### src/rtl/prog_div_pkg.sv
// Shared definitions for the programmable clock divider.
//   DIV_MIN    smallest legal divisor; smaller loads are clamped up to it
//   DIV_W_DEF  default divisor/counter width
//   div_t      divisor type at the default width
//   high_len   number of posedge-registered high cycles per period for divisor N
package prog_div_pkg;

  localparam int DIV_MIN   = 2;
  localparam int DIV_W_DEF = 8;

  typedef logic [DIV_W_DEF-1:0] div_t;

  // N/2 for even N and (N-1)/2 for odd N are both a right shift by one.
  function automatic logic [31:0] high_len(input logic [31:0] n);
    return n >> 1;
  endfunction

endpackage

### src/rtl/prog_clk_divider_if.sv
// Control and output bundle of prog_clk_divider.
//   en        run enable; low holds clk_div/tick low
//   div_i     requested divisor
//   div_load  one-cycle strobe capturing div_i as the pending divisor
//   div_ack   one-cycle pulse after the pending divisor became active
//   div_err   sticky flag: last load was below the minimum and got clamped
//   clk_div   divided clock
//   tick      one-cycle pulse at the start of every clk_div period
// master: the controlling block; slave: the divider.
interface prog_clk_divider_if #(
  parameter int DIV_W = 8
);

  logic             en;
  logic [DIV_W-1:0] div_i;
  logic             div_load;
  logic             div_ack;
  logic             div_err;
  logic             clk_div;
  logic             tick;

  modport master (
    output en, div_i, div_load,
    input  div_ack, div_err, clk_div, tick
  );

  modport slave (
    input  en, div_i, div_load,
    output div_ack, div_err, clk_div, tick
  );

endinterface

### src/rtl/prog_div_core.sv
// Period counter and output phase generation.
//   clk, rst   source clock, synchronous active-high reset
//   en         run request; low idles the counter and forces outputs low
//   n_act      divisor governing the current period
//   boundary   high when the coming edge starts a new period (wrap or idle)
//   clk_div    divided clock
//   tick       one-cycle pulse in the first cycle of each period
// Build option ODD_DUTY50_EN adds a negedge stage that stretches the high
// phase by half a clk cycle for odd divisors, giving 50% duty.
module prog_div_core
  import prog_div_pkg::*;
#(
  parameter int DIV_W = 8
) (
  input  logic             clk,
  input  logic             rst,
  input  logic             en,
  input  logic [DIV_W-1:0] n_act,
  output logic             boundary,
  output logic             clk_div,
  output logic             tick
);

  logic [DIV_W-1:0] cnt_q, cnt_d;
  logic [DIV_W-1:0] h;
  logic             run_q, run_d;
  logic             pos_q, pos_d;
  logic             tick_q, tick_d;
  logic             wrap;

  always_comb begin
    h        = DIV_W'(high_len(32'(n_act)));
    // Equality compare keeps N = 2**DIV_W-1 safe from counter overflow.
    wrap     = run_q && (cnt_q == (n_act - DIV_W'(1)));
    // An idle counter starts a fresh period at the very next edge.
    boundary = !run_q || wrap;
    run_d    = en;
    cnt_d    = '0;
    if (en && !boundary) begin
      cnt_d = cnt_q + DIV_W'(1);
    end
    // Outputs are registered from the next counter value so they line up
    // with the cycle in which cnt holds that value.
    tick_d = en && (cnt_d == '0);
    pos_d  = en && (cnt_d < h);
  end

  always_ff @(posedge clk) begin
    if (rst) begin
      cnt_q  <= '0;
      run_q  <= 1'b0;
      pos_q  <= 1'b0;
      tick_q <= 1'b0;
    end else begin
      cnt_q  <= cnt_d;
      run_q  <= run_d;
      pos_q  <= pos_d;
      tick_q <= tick_d;
    end
  end

  assign tick = tick_q;

`ifdef ODD_DUTY50_EN
  logic neg_q, neg_d;

  // Half-cycle delayed copy of the high phase, only for odd divisors.
  always_comb begin
    neg_d = pos_q & n_act[0];
  end

  always_ff @(negedge clk) begin
    if (rst) begin
      neg_q <= 1'b0;
    end else begin
      neg_q <= neg_d;
    end
  end

  assign clk_div = pos_q | neg_q;
`else
  assign clk_div = pos_q;
`endif

endmodule

### src/rtl/prog_clk_divider.sv
// Runtime-programmable integer clock divider, N in [2, 2**DIV_W-1].
//   clk, rst   source clock, synchronous active-high reset
//   bus        prog_clk_divider_if slave: en, div_i, div_load in;
//              div_ack, div_err, clk_div, tick out
// Parameters: DIV_W (divisor/counter width), DEFAULT_DIV (divisor after reset).
// Build option ODD_DUTY50_EN: 50% duty for odd divisors via a negedge stage.
// A loaded divisor is held pending and only becomes active on a period
// boundary (or the next edge when idle), so clk_div never glitches.
module prog_clk_divider
  import prog_div_pkg::*;
#(
  parameter int DIV_W       = 8,
  parameter int DEFAULT_DIV = 10
) (
  input logic                 clk,
  input logic                 rst,
  prog_clk_divider_if.slave   bus
);

  logic [DIV_W-1:0] n_q, n_d;
  logic [DIV_W-1:0] pend_q, pend_d;
  logic             pend_vld_q, pend_vld_d;
  logic             ack_q, ack_d;
  logic             err_q, err_d;
  logic [DIV_W-1:0] load_val;
  logic [DIV_W-1:0] pend_eff;
  logic             pend_vld_eff;
  logic             load_low;
  logic             apply;
  logic             boundary;

  always_comb begin
    load_low     = bus.div_i < DIV_W'(DIV_MIN);
    load_val     = load_low ? DIV_W'(DIV_MIN) : bus.div_i;
    // A load in the wrap cycle is applied at that same wrap, and a newer
    // load simply overwrites an older pending one.
    pend_eff     = bus.div_load ? load_val : pend_q;
    pend_vld_eff = bus.div_load || pend_vld_q;
    apply        = pend_vld_eff && boundary;
    n_d          = apply ? pend_eff : n_q;
    pend_d       = pend_eff;
    pend_vld_d   = pend_vld_eff && !apply;
    ack_d        = apply;
    err_d        = err_q;
    if (bus.div_load) begin
      err_d = load_low;
    end
  end

  always_ff @(posedge clk) begin
    if (rst) begin
      n_q        <= DIV_W'(DEFAULT_DIV);
      pend_q     <= '0;
      pend_vld_q <= 1'b0;
      ack_q      <= 1'b0;
      err_q      <= 1'b0;
    end else begin
      n_q        <= n_d;
      pend_q     <= pend_d;
      pend_vld_q <= pend_vld_d;
      ack_q      <= ack_d;
      err_q      <= err_d;
    end
  end

  // The core still sees the old divisor on the apply edge; the new period
  // starts at cnt=0 which is high for any legal divisor, and n_q is
  // updated in time for the comparisons of the following cycles.
  prog_div_core #(
    .DIV_W (DIV_W)
  ) u_core (
    .clk      (clk),
    .rst      (rst),
    .en       (bus.en),
    .n_act    (n_q),
    .boundary (boundary),
    .clk_div  (bus.clk_div),
    .tick     (bus.tick)
  );

  assign bus.div_ack = ack_q;
  assign bus.div_err = err_q;

endmodule

### src/flat_wrapper.sv
// flat-port wrapper written by rule: the top's interface ports become plain ports
module prog_clk_divider_flat import prog_div_pkg::*;
#(
  parameter int DIV_W       = 8,
  parameter int DEFAULT_DIV = 10
)
  (clk, rst, bus_en, bus_div_i, bus_div_load, bus_div_ack, bus_div_err, bus_clk_div, bus_tick);
  prog_clk_divider_if #(.DIV_W(DIV_W)) bus_i ();
  input logic clk;
  input logic rst;
  input wire logic [$bits(bus_i.en)-1:0] bus_en;
  input wire logic [$bits(bus_i.div_i)-1:0] bus_div_i;
  input wire logic [$bits(bus_i.div_load)-1:0] bus_div_load;
  output wire logic [$bits(bus_i.div_ack)-1:0] bus_div_ack;
  output wire logic [$bits(bus_i.div_err)-1:0] bus_div_err;
  output wire logic [$bits(bus_i.clk_div)-1:0] bus_clk_div;
  output wire logic [$bits(bus_i.tick)-1:0] bus_tick;
  assign bus_i.en = bus_en;
  assign bus_i.div_i = bus_div_i;
  assign bus_i.div_load = bus_div_load;
  assign bus_div_ack = bus_i.div_ack;
  assign bus_div_err = bus_i.div_err;
  assign bus_clk_div = bus_i.clk_div;
  assign bus_tick = bus_i.tick;
  prog_clk_divider #(.DIV_W(DIV_W), .DEFAULT_DIV(DEFAULT_DIV)) u_core (.clk(clk), .rst(rst), .bus(bus_i));
endmodule
### config.mk
export PLATFORM = asap7
export DESIGN_NAME = prog_clk_divider_flat
export DESIGN_NICKNAME = d
export VERILOG_FILES = /design/src/rtl/prog_div_pkg.sv /design/src/rtl/prog_clk_divider_if.sv /design/src/rtl/prog_div_core.sv /design/src/rtl/prog_clk_divider.sv /design/src/flat_wrapper.sv
export SDC_FILE = /design/constraint.sdc
export NUM_CORES = 1
export LEC_CHECK = 0
export ABC_AREA = 1
export BUFFER_PORTS_ARGS = -buffer_cell BUFx2_ASAP7_75t_R
export CAP_MARGIN = 20
export CORE_UTILIZATION = 55
export CORNER = BC
export DETAILED_ROUTE_END_ITERATION = 8
export HOLD_SLACK_MARGIN = 6.0
export PLACE_DENSITY = 0.85
export RECOVER_POWER = 25
export SLEW_MARGIN = 20
export SYNTH_ARGS = -nofsm -noshare
export SYNTH_HDL_FRONTEND = slang
export SYNTH_SLANG_ARGS = --single-unit
### constraint.sdc
# times in ps, capacitances in fF
create_clock -name clk -period 460 [get_ports clk]
set_input_delay 92 -clock clk [delete_from_list [all_inputs] [get_ports clk]]
set_output_delay 92 -clock clk [all_outputs]
set_load 10 [all_outputs]
==> flow_summary.toml, run 1 <==
[synth]
synth_fp_nets = 235
synth_top_area_share_pct = 31.3
netlist_instances = 223
synth_compound_area_share_pct = 20.6
synth-adder-area-share_pct = 0
mappedNetlistArea_sq_um = 27.9
synth_comb_area_leader = "simple AND/OR/NAND/NOR gates"
synth_ff_type = "DFFHQNx1"
synth_cell_type_count = 27
synth_area_leaders = "DFFHQNx1, NOR2x1, XOR2x2"
synth_xor_area_share_pct = 9.24
yosys_warnings = 1
synth-seq-area-share_pct = 31.3
yosys.area_share.simple_pct = 30.5
ys_ff_latch = 30
avgSynthCellArea_sq_um = 0.125
async_flop_share_pct = 0
synth_top_area_cell = "DFFHQNx1"

[sta]
tns_ps = 0
finalClockSkew_ps = 3.75
relSlewSlack_pct = 69.3
min_period_ps = 302
setup_viol = 0
period_share_pct = 65.6
fmax_mhz = 3310
worst_pin_slew_ps = 98.1
maxSlewViolCount = 0
fin_ws_ps = 158
hold_violations = 0
rsz0062_at_grt = "false"

[drt]
drc = 0
via_per_inst = 5.79
final_antenna_net_count = 0
drt_iter0_markers = 15
post_drt_wl_per_cell_microns = 1.40
drt_first_pass_iters = 3
wl_microns = 406
num_vias = 1674

[clock_tree]
postCtsSetupBuffers = 0
cts_resized = 0
cts_made_buffers = 5
path_clk_slew_ps = 26
clk_path_buf_depth = 2
cts_root_buf = "BUFx2"
clock_sinks = 30
insertion_delay_ps = 39
ctsHoldBuffers = 0
htree_levels = 2
cts_tree = "built"

[floorplan]
dieHeight_microns = 9.13
start_util_pct = 56.3
pin_count = 16
rows = 26
die_area_sq_um = 83.3
die_x_microns = 9.13
fp.coreArea_sq_um = 49.7

[power_and_ir_drop]
p_per_area_nw_per_um2 = 8770
ir_worst_vdd_mv = 3.20
p_total_mw = 0.272
leakage_nw = 19.1

[final_layout]
final_cell_mix = "DFFHQNx1, INVx1, NOR2x1, BUFx2, NAND2x1"
fin_nets = 248
mostFrequentLayoutCell = "DFFHQNx1"
syn_to_final_growth_pct = 11.0
n_fill_cell = 249
fin_area_sq_um = 31.0
diodes = 0
drive_above_1_share_pct = 34.2
regArea_sq_um = 8.75
multi_input_area_sq_um = 16.8

[worst_setup_path]
end_kind = "flip-flop"
critPathMaxFanout = 8
regToRegSetupSlack_ps = 158
endpoint = "u_core.u_core.clk_div"
critical_path_class = "flip-flop to flip-flop"
ff2ff_path_depth = 12
critPathRequiredTime_ps = 490
crit_start = "u_core.n_q[1]"
timing.rr.start = "u_core.n_q[1]"
cp-start-kind = "flip-flop"
timing.rr.end = "u_core.u_core.clk_div"
worstPathArrival_ps = 332

[placement]
post-place-ws_ps = 159
place_area_sq_um = 29.7
gp_congestion = 0.519
io_buffers = 15
hpwl_microns = 343

[grt]
grt_pass1_wl_microns = 703
grt_pass1_vias = 1652
grt_use_total_pct = 6.46
overflow = 0
grt_max_degree = 22

[flow_run]
maxCapViolations = 0

[status]
status = "finished, final reports clean"

[worst_hold_path]
worstHoldStart = "u_core.pend_q[0]"
hold_path_class = "flip-flop to flip-flop"
## how the worst min path moves through the flow
stage	cells after the start	slack, ps	end
after floorplan	2	46	u_core.pend_q[0]
after detailed placement	2	48	u_core.pend_q[0]
after global routing	2	51	u_core.pend_q[0]
final	2	49	u_core.pend_q[0]
after global placement	2	47	u_core.pend_q[0]
after CTS	2	49	u_core.pend_q[0]
## registers in the layout, indices dropped and copies added, names as in the netlist
signal                 flops
u_core.n_q                 8
u_core.pend_q              8
u_core.u_core.cnt_q        8
u_core.bus.div_ack         1
u_core.bus.div_err         1
u_core.pend_vld_q          1
u_core.u_core.clk_div      1
u_core.u_core.run_q        1
u_core.u_core.tick         1
## layer usage
layer	GRT usage (%)	routed length, microns
M6	0	0
M5	1.90	11
M4	2.44	21
M7	0	0
M2	13.4	160
M3	13.5	212
## per-stage QoR
stage | cells | hold WS (ps) | util, %
after global routing | 289 | 50.7 | 62.4
after global placement | 281 | 47.4 | 59.8
final | 289 | 48.7 | 62.4
after detailed placement | 281 | 48.1 | 59.8
after floorplan | 223 | 46.3 | -
after CTS | 289 | 48.8 | 62.4
## cell type report
class / instances / area share [%]
Sequential cell: 30 / 28.2
Timing Repair Buffer: 15 / 3.53
Inverter: 33 / 4.84
Clock buffer: 7 / 4.00
Tap cell: 52 / 4.89
Clock inverter: 1 / 0.235
Multi-Input combinational cell: 151 / 54.3
## cell usage after synthesis (3+ instances only)
master    instances
NAND3x1           6
INVx2             4
NAND2x2           3
AO21x1           13
BUFx2             6
NOR2x2            3
INVx1            29
DFFHQNx1         30
AND2x2           14
OA21x2           13
AND3x1            6
XNOR2x2           3
XOR2x2           12
OA211x2           3
NAND2x1          18
OAI21x1           9
AOI21x1          10
NOR2x1           28
## kinds of logic after synthesis
| logic type | count (synthesis) |
|---|---|
| XOR/XNOR | 16 |
| AO/OA/AOI/OAI | 53 |
| AND/OR/NAND/NOR | 82 |
| flip-flops | 30 |
| buffers and inverters | 42 |
## worst max-delay path, cell delays in order, from the launching register on
cell and delay (ps):
DFFHQNx1 65, NAND3x2 33, NOR2x2 20, INVx2 8, NAND2x1 7, XOR2x2 24, NOR2x1 10, AOI21x1 39
NAND2x2 24, AOI21x1 22, AO21x1 17, NOR2x1 9, AOI21x1 8
## power breakdown
| group | internal [mW] | total (mW) | switching, mW |
|---|---|---|---|
| registers | 0.103 | 0.109 | 0.00619 |
| logic | 0.0214 | 0.0497 | 0.0283 |
| clock network | 0.0733 | 0.113 | 0.0398 |
Note: power is estimated with default switching activity, not from simulation.
==> run 2, diff against run 1 <==
Settings changed: CORE_UTILIZATION 55 to 54, PLACE_DENSITY 0.85 to 0.86.
Clock period 460 ps to 260 ps, I/O delays scaled along.
==> run 2 against run 1 <==
  * The flow now finishes with violations (negative setup slack)
  * Non-clock buffer count up 18
  * Sequential power up 74%
  * Largest power group is now sequential cells
  * Fmax up 15%
  * Clock skew about the same
  * Critical path depth up 1
  * Clock power up 11%
  * Cell area up 4.0%
  * Worst hold slack worse by 15 ps
  * Critical path type unchanged
  * Setup slack worse by 160 ps
  * Sequential share of layout area down 1.0 points
  * Largest cell class unchanged
==> flow_summary.toml, run 2 (synthesis gave the netlist of run 1 again) <==
[sta]
relSlewSlack_pct = 83.7
hold_violations = 0
fin_ws_ps = -3.51
period_share_pct = 101
maxSlewViolCount = 0
rsz0062_at_grt = "true"
fmax_mhz = 3790
min_period_ps = 264
worst_pin_slew_ps = 52.2
setup_viol = 1
fin_hold_ws_ps = 33.5
finalClockSkew_ps = 3.79

[floorplan]
dieHeight_microns = 9.19
start_util_pct = 55.8
die_area_sq_um = 84.5
pin_count = 16
rows = 26
die_x_microns = 9.19
fp.coreArea_sq_um = 50.0

[grt]
use_m2_pct = 13.3
busiest_layer = "M3"
grt_max_degree = 21
m3_usage_pct = 14.2
grt_use_total_pct = 6.59
use_m4_pct = 2.62
overflow = 0
grt_pass1_vias = 1677
grt_pass1_wl_microns = 725

[drt]
num_vias = 1776
drc = 0
drt_iter0_markers = 15
via_per_inst = 5.79
wl_microns = 425
drt_first_pass_iters = 4
final_antenna_net_count = 0
post_drt_wl_per_cell_microns = 1.38

[clock_tree]
path_clk_slew_ps = 21
clk_path_buf_depth = 2
ctsHoldBuffers = 0
cts_made_buffers = 5
insertion_delay_ps = 37
htree_levels = 2
cts_tree = "built"
cts_root_buf = "BUFx2"
clock_sinks = 30

[power_and_ir_drop]
p_total_mw = 0.419
leakage_nw = 20.6
p_per_area_nw_per_um2 = 13000
ir_worst_vdd_mv = 2.62

[final_layout]
drive_above_1_share_pct = 39.6
regArea_sq_um = 8.78
finalCoreUtilization_pct = 64.5
diodes = 0
mostFrequentLayoutCell = "INVx1"
n_fill_cell = 264
syn_to_final_growth_pct = 15.5
fin_nets = 266
multi_input_area_sq_um = 16.8
reg_top3 = "u_core.n_q: 8 flops, u_core.pend_q: 8 flops, u_core.u_core.cnt_q: 8 flops"
fin_area_sq_um = 32.3
final_cell_mix = "INVx1, NOR2x1, DFFHQNx1, BUFx2, NAND2x1"

[worst_setup_path]
cp-start-kind = "flip-flop"
worstPathArrival_ps = 291
end_kind = "flip-flop"
critPathRequiredTime_ps = 287
critPathMaxFanout = 8
critical_path_class = "flip-flop to flip-flop"

[worst_hold_path]
hold_path_class = "input pin to flip-flop"

[placement]
io_buffers = 15
hpwl_microns = 345
post-place-ws_ps = -10.2
gp_congestion = 0.518
place_area_sq_um = 30.9

[status]
violations = "negative setup slack"
status = "complete, but fails checks"

[flow_run]
maxCapViolations = 0
-- run 2: changes by cell type in the layout (fill, tap and decap cells not counted), sizes merged --
| cell | before | now |
|---|---|---|
| BUF | 22 | 41 |
| INV | 34 | 33 |
-- run 2: final timing paths --
kind / startpoint / slack [ps] / endpoint / cells after the start
hold reg to reg: u_core.pend_q[0] / 48 / u_core.pend_q[0] / 2
hold / removal: rst / 33 / u_core.u_core.cnt_q[3] / 2
setup reg to reg: u_core.n_q[0] / -4 / u_core.u_core.clk_div / 13
setup / recovery: u_core.n_q[0] / -4 / u_core.u_core.clk_div / 13
-- run 2: cell type report --
class | instances | share of cell area [%]
flip-flops and latches | 30 | 27.2
repair buffers | 33 | 8.77
clock buffers | 8 | 2.44
well taps | 52 | 4.70
inverters | 33 | 4.70
multi-input cells | 151 | 52.2
-- run 2: timing repair --
item / in CTS / in global routing
setup endpoints to repair: 6 / 4
setup buffers: 4 / 2
gates resized for setup: 1 / 1
pin swaps: 1 / 2
-- run 2: routing by layer --
metal,part of all wire (%),wire length (microns)
M2,38,160
M3,53,226
M4,6.8,29
M5,1.9,8
M6,0,0
M7,0,0
-- run 2: critical path: stages, from the launching register on --
cell	delay [ps]
DFFHQNx2	57
NAND3x2	27
NOR2x2	17
INVx2	8
NAND2x1	7
XOR2x2	24
NOR2x1	10
AOI21x1	10
BUFx6f	18
NAND2x2	13
AOI21x1	20
AO21x1	17
NOR2x1	10
AOI21x1	8
-- run 2: metrics by stage --
stage	instances	TNS, ps
global placement	293	-5.27
floorplan	223	-0.651
finish	307	-3.51
global route	307	-17.0
detailed placement	293	-24.9
CTS	305	-0.142
-- run 2: where the power goes --
part           internal, mW  total [mW]  switching [mW]
registers             0.183       0.190         0.00744
logic                0.0474       0.104          0.0564
clock network        0.0656       0.125          0.0590
==> run 3, diff against run 2 <==
Clock period 260 ps to 230 ps, I/O delays scaled along.
==> run 3 against run 2 <==
  * The flow still finishes with violations (negative setup slack)
  * Fmax rose by 2.8%
  * Clock-buffer cell count did not move
  * Sequential power rose by 13%
==> flow_summary.toml, run 3 (synthesis gave the netlist of run 1 again) <==
[power_and_ir_drop]
leakage_nw = 22.9
ir_worst_vdd_mv = 3.20
p_per_area_nw_per_um2 = 13800

[final_layout]
syn_to_final_growth_pct = 22.1
fin_nets = 284
finalNonFillerCells = 325
final_cell_mix = "INVx1, DFFHQNx1, NOR2x1, BUFx3, BUFx2"
reg_top3 = "u_core.n_q: 8 flops, u_core.pend_q: 8 flops, u_core.u_core.cnt_q: 8 flops"
diodes = 0
drive_above_1_share_pct = 43.6

[floorplan]
dieHeight_microns = 9.19
fp.coreArea_sq_um = 50.0
die_x_microns = 9.19
die_area_sq_um = 84.5
start_util_pct = 55.8
rows = 26
pin_count = 16

[clock_tree]
cts_made_buffers = 5
path_clk_slew_ps = 21
ctsHoldBuffers = 0
insertion_delay_ps = 37
clk_path_buf_depth = 2
clock_sinks = 30
cts_root_buf = "BUFx2"
htree_levels = 2
cts_tree = "built"

[status]
status = "complete, but fails checks"
violations = "negative setup slack"

[worst_hold_path]
hold_path_class = "input pin to flip-flop"
hold-path-cell-count = 2

[grt]
grt_pass1_vias = 1858
grt_pass1_wl_microns = 783
grt_max_degree = 21
grt_use_total_pct = 7.23
overflow = 0

[worst_setup_path]
critPathRequiredTime_ps = 258
critical_path_class = "flip-flop to flip-flop"
cp-start-kind = "flip-flop"
end_kind = "flip-flop"
critPathMaxFanout = 8
worstPathArrival_ps = 285
ff2ff_path_depth = 16

[sta]
rsz0062_at_grt = "true"
fmax_mhz = 3900
hold_violations = 0
relSlewSlack_pct = 82.7
min_period_ps = 256
setup_viol = 16
finalClockSkew_ps = 2.95
worst_pin_slew_ps = 55.4
period_share_pct = 111
maxSlewViolCount = 0
fin_ws_ps = -26.4

[drt]
via_per_inst = 5.82
wl_m2_microns = 178
drt_first_pass_iters = 4
post_drt_wl_per_cell_microns = 1.46
drt_iter0_markers = 21
wl_m3_microns = 251
wl_m4_microns = 35
drc = 0
final_antenna_net_count = 0
num_vias = 1890
wl_microns = 475

[placement]
hpwl_microns = 368
io_buffers = 15
post-place-ws_ps = -25.3
dp_cells = 311
gp_congestion = 0.530

[flow_run]
maxCapViolations = 0
run 3: power breakdown:
| part | switching [mW] | total [mW] | internal (mW) | leakage (nW) |
|---|---|---|---|---|
| Sequential | 0.00732 | 0.214 | 0.206 | 4.86 |
| Combinational | 0.0677 | 0.127 | 0.0592 | 17.6 |
| Clock | 0.0683 | 0.129 | 0.0604 | 0.478 |
run 3: path summary, 6_finish.rpt:
path | startpoint | to | slack, ps
worst max-delay path | u_core.n_q[1] | u_core.u_core.clk_div | -26
worst max register to register | u_core.n_q[1] | u_core.u_core.clk_div | -26
worst min-delay path | rst | u_core.u_core.cnt_q[4] | 28
worst min register to register | u_core.pend_q[0] | u_core.pend_q[0] | 48
run 3: worst max-delay path, stage by stage (launching register included):
cell and delay [ps]:
DFFHQNx1 44, BUFx6f 18, NAND3x2 13, BUFx3 18
NOR2x1 8, OAI21x1 8, NAND2x1 12, NAND2x1 8
NOR2x1 9, AOI21x1 10, BUFx6f 18, NAND2x2 18
AOI21x1 14, BUFx6f 15, AOI21x1 10, OAI21x1 11
AOI21x1 10
run 3: metal layers:
layer	part of all wire [%]	GRT usage, %	vias to the layer above
M5	1.9	1.69	0
M4	7.4	2.71	12
M2	37	14.2	991
M6	0	0	0
M3	53	16.2	90
M7	0	0	-
M1	-	-	797
run 3: metrics by stage:
step	area [sq um]	utilization [%]	hold slack, ps	power [mW]	TNS [ps]
3_3_place_gp	32.6	65.1	47.4	0.342	-170
6_report	34.1	68.2	28.2	0.469	-269
3_5_place_dp	32.6	65.1	47.7	0.343	-206
2_1_floorplan	28.0	-	46.3	0.318	-261
5_1_grt	34.1	68.2	27.1	0.479	-390
4_1_cts	34.1	68.2	27.3	0.470	-248
run 3: area by class of cell:
| type | count | area (sq um) |
|---|---|---|
| multi-input cells | 152 | 17.1 |
| inverters | 33 | 1.52 |
| repair buffers | 49 | 4.46 |
| flip-flops and latches | 30 | 8.76 |
| fillers | 241 | 15.9 |
| clock buffers | 8 | 0.714 |
| well taps | 52 | 1.52 |
| repair inverters | 1 | 0.0583 |
run 3: timing repair:
item                                    4_1_cts  5_1_grt
endpoints found under the setup margin       15       18
resized for setup                             5        0
setup buffers                                 4        0
pin swaps                                     6        2
cloned                                        2        0
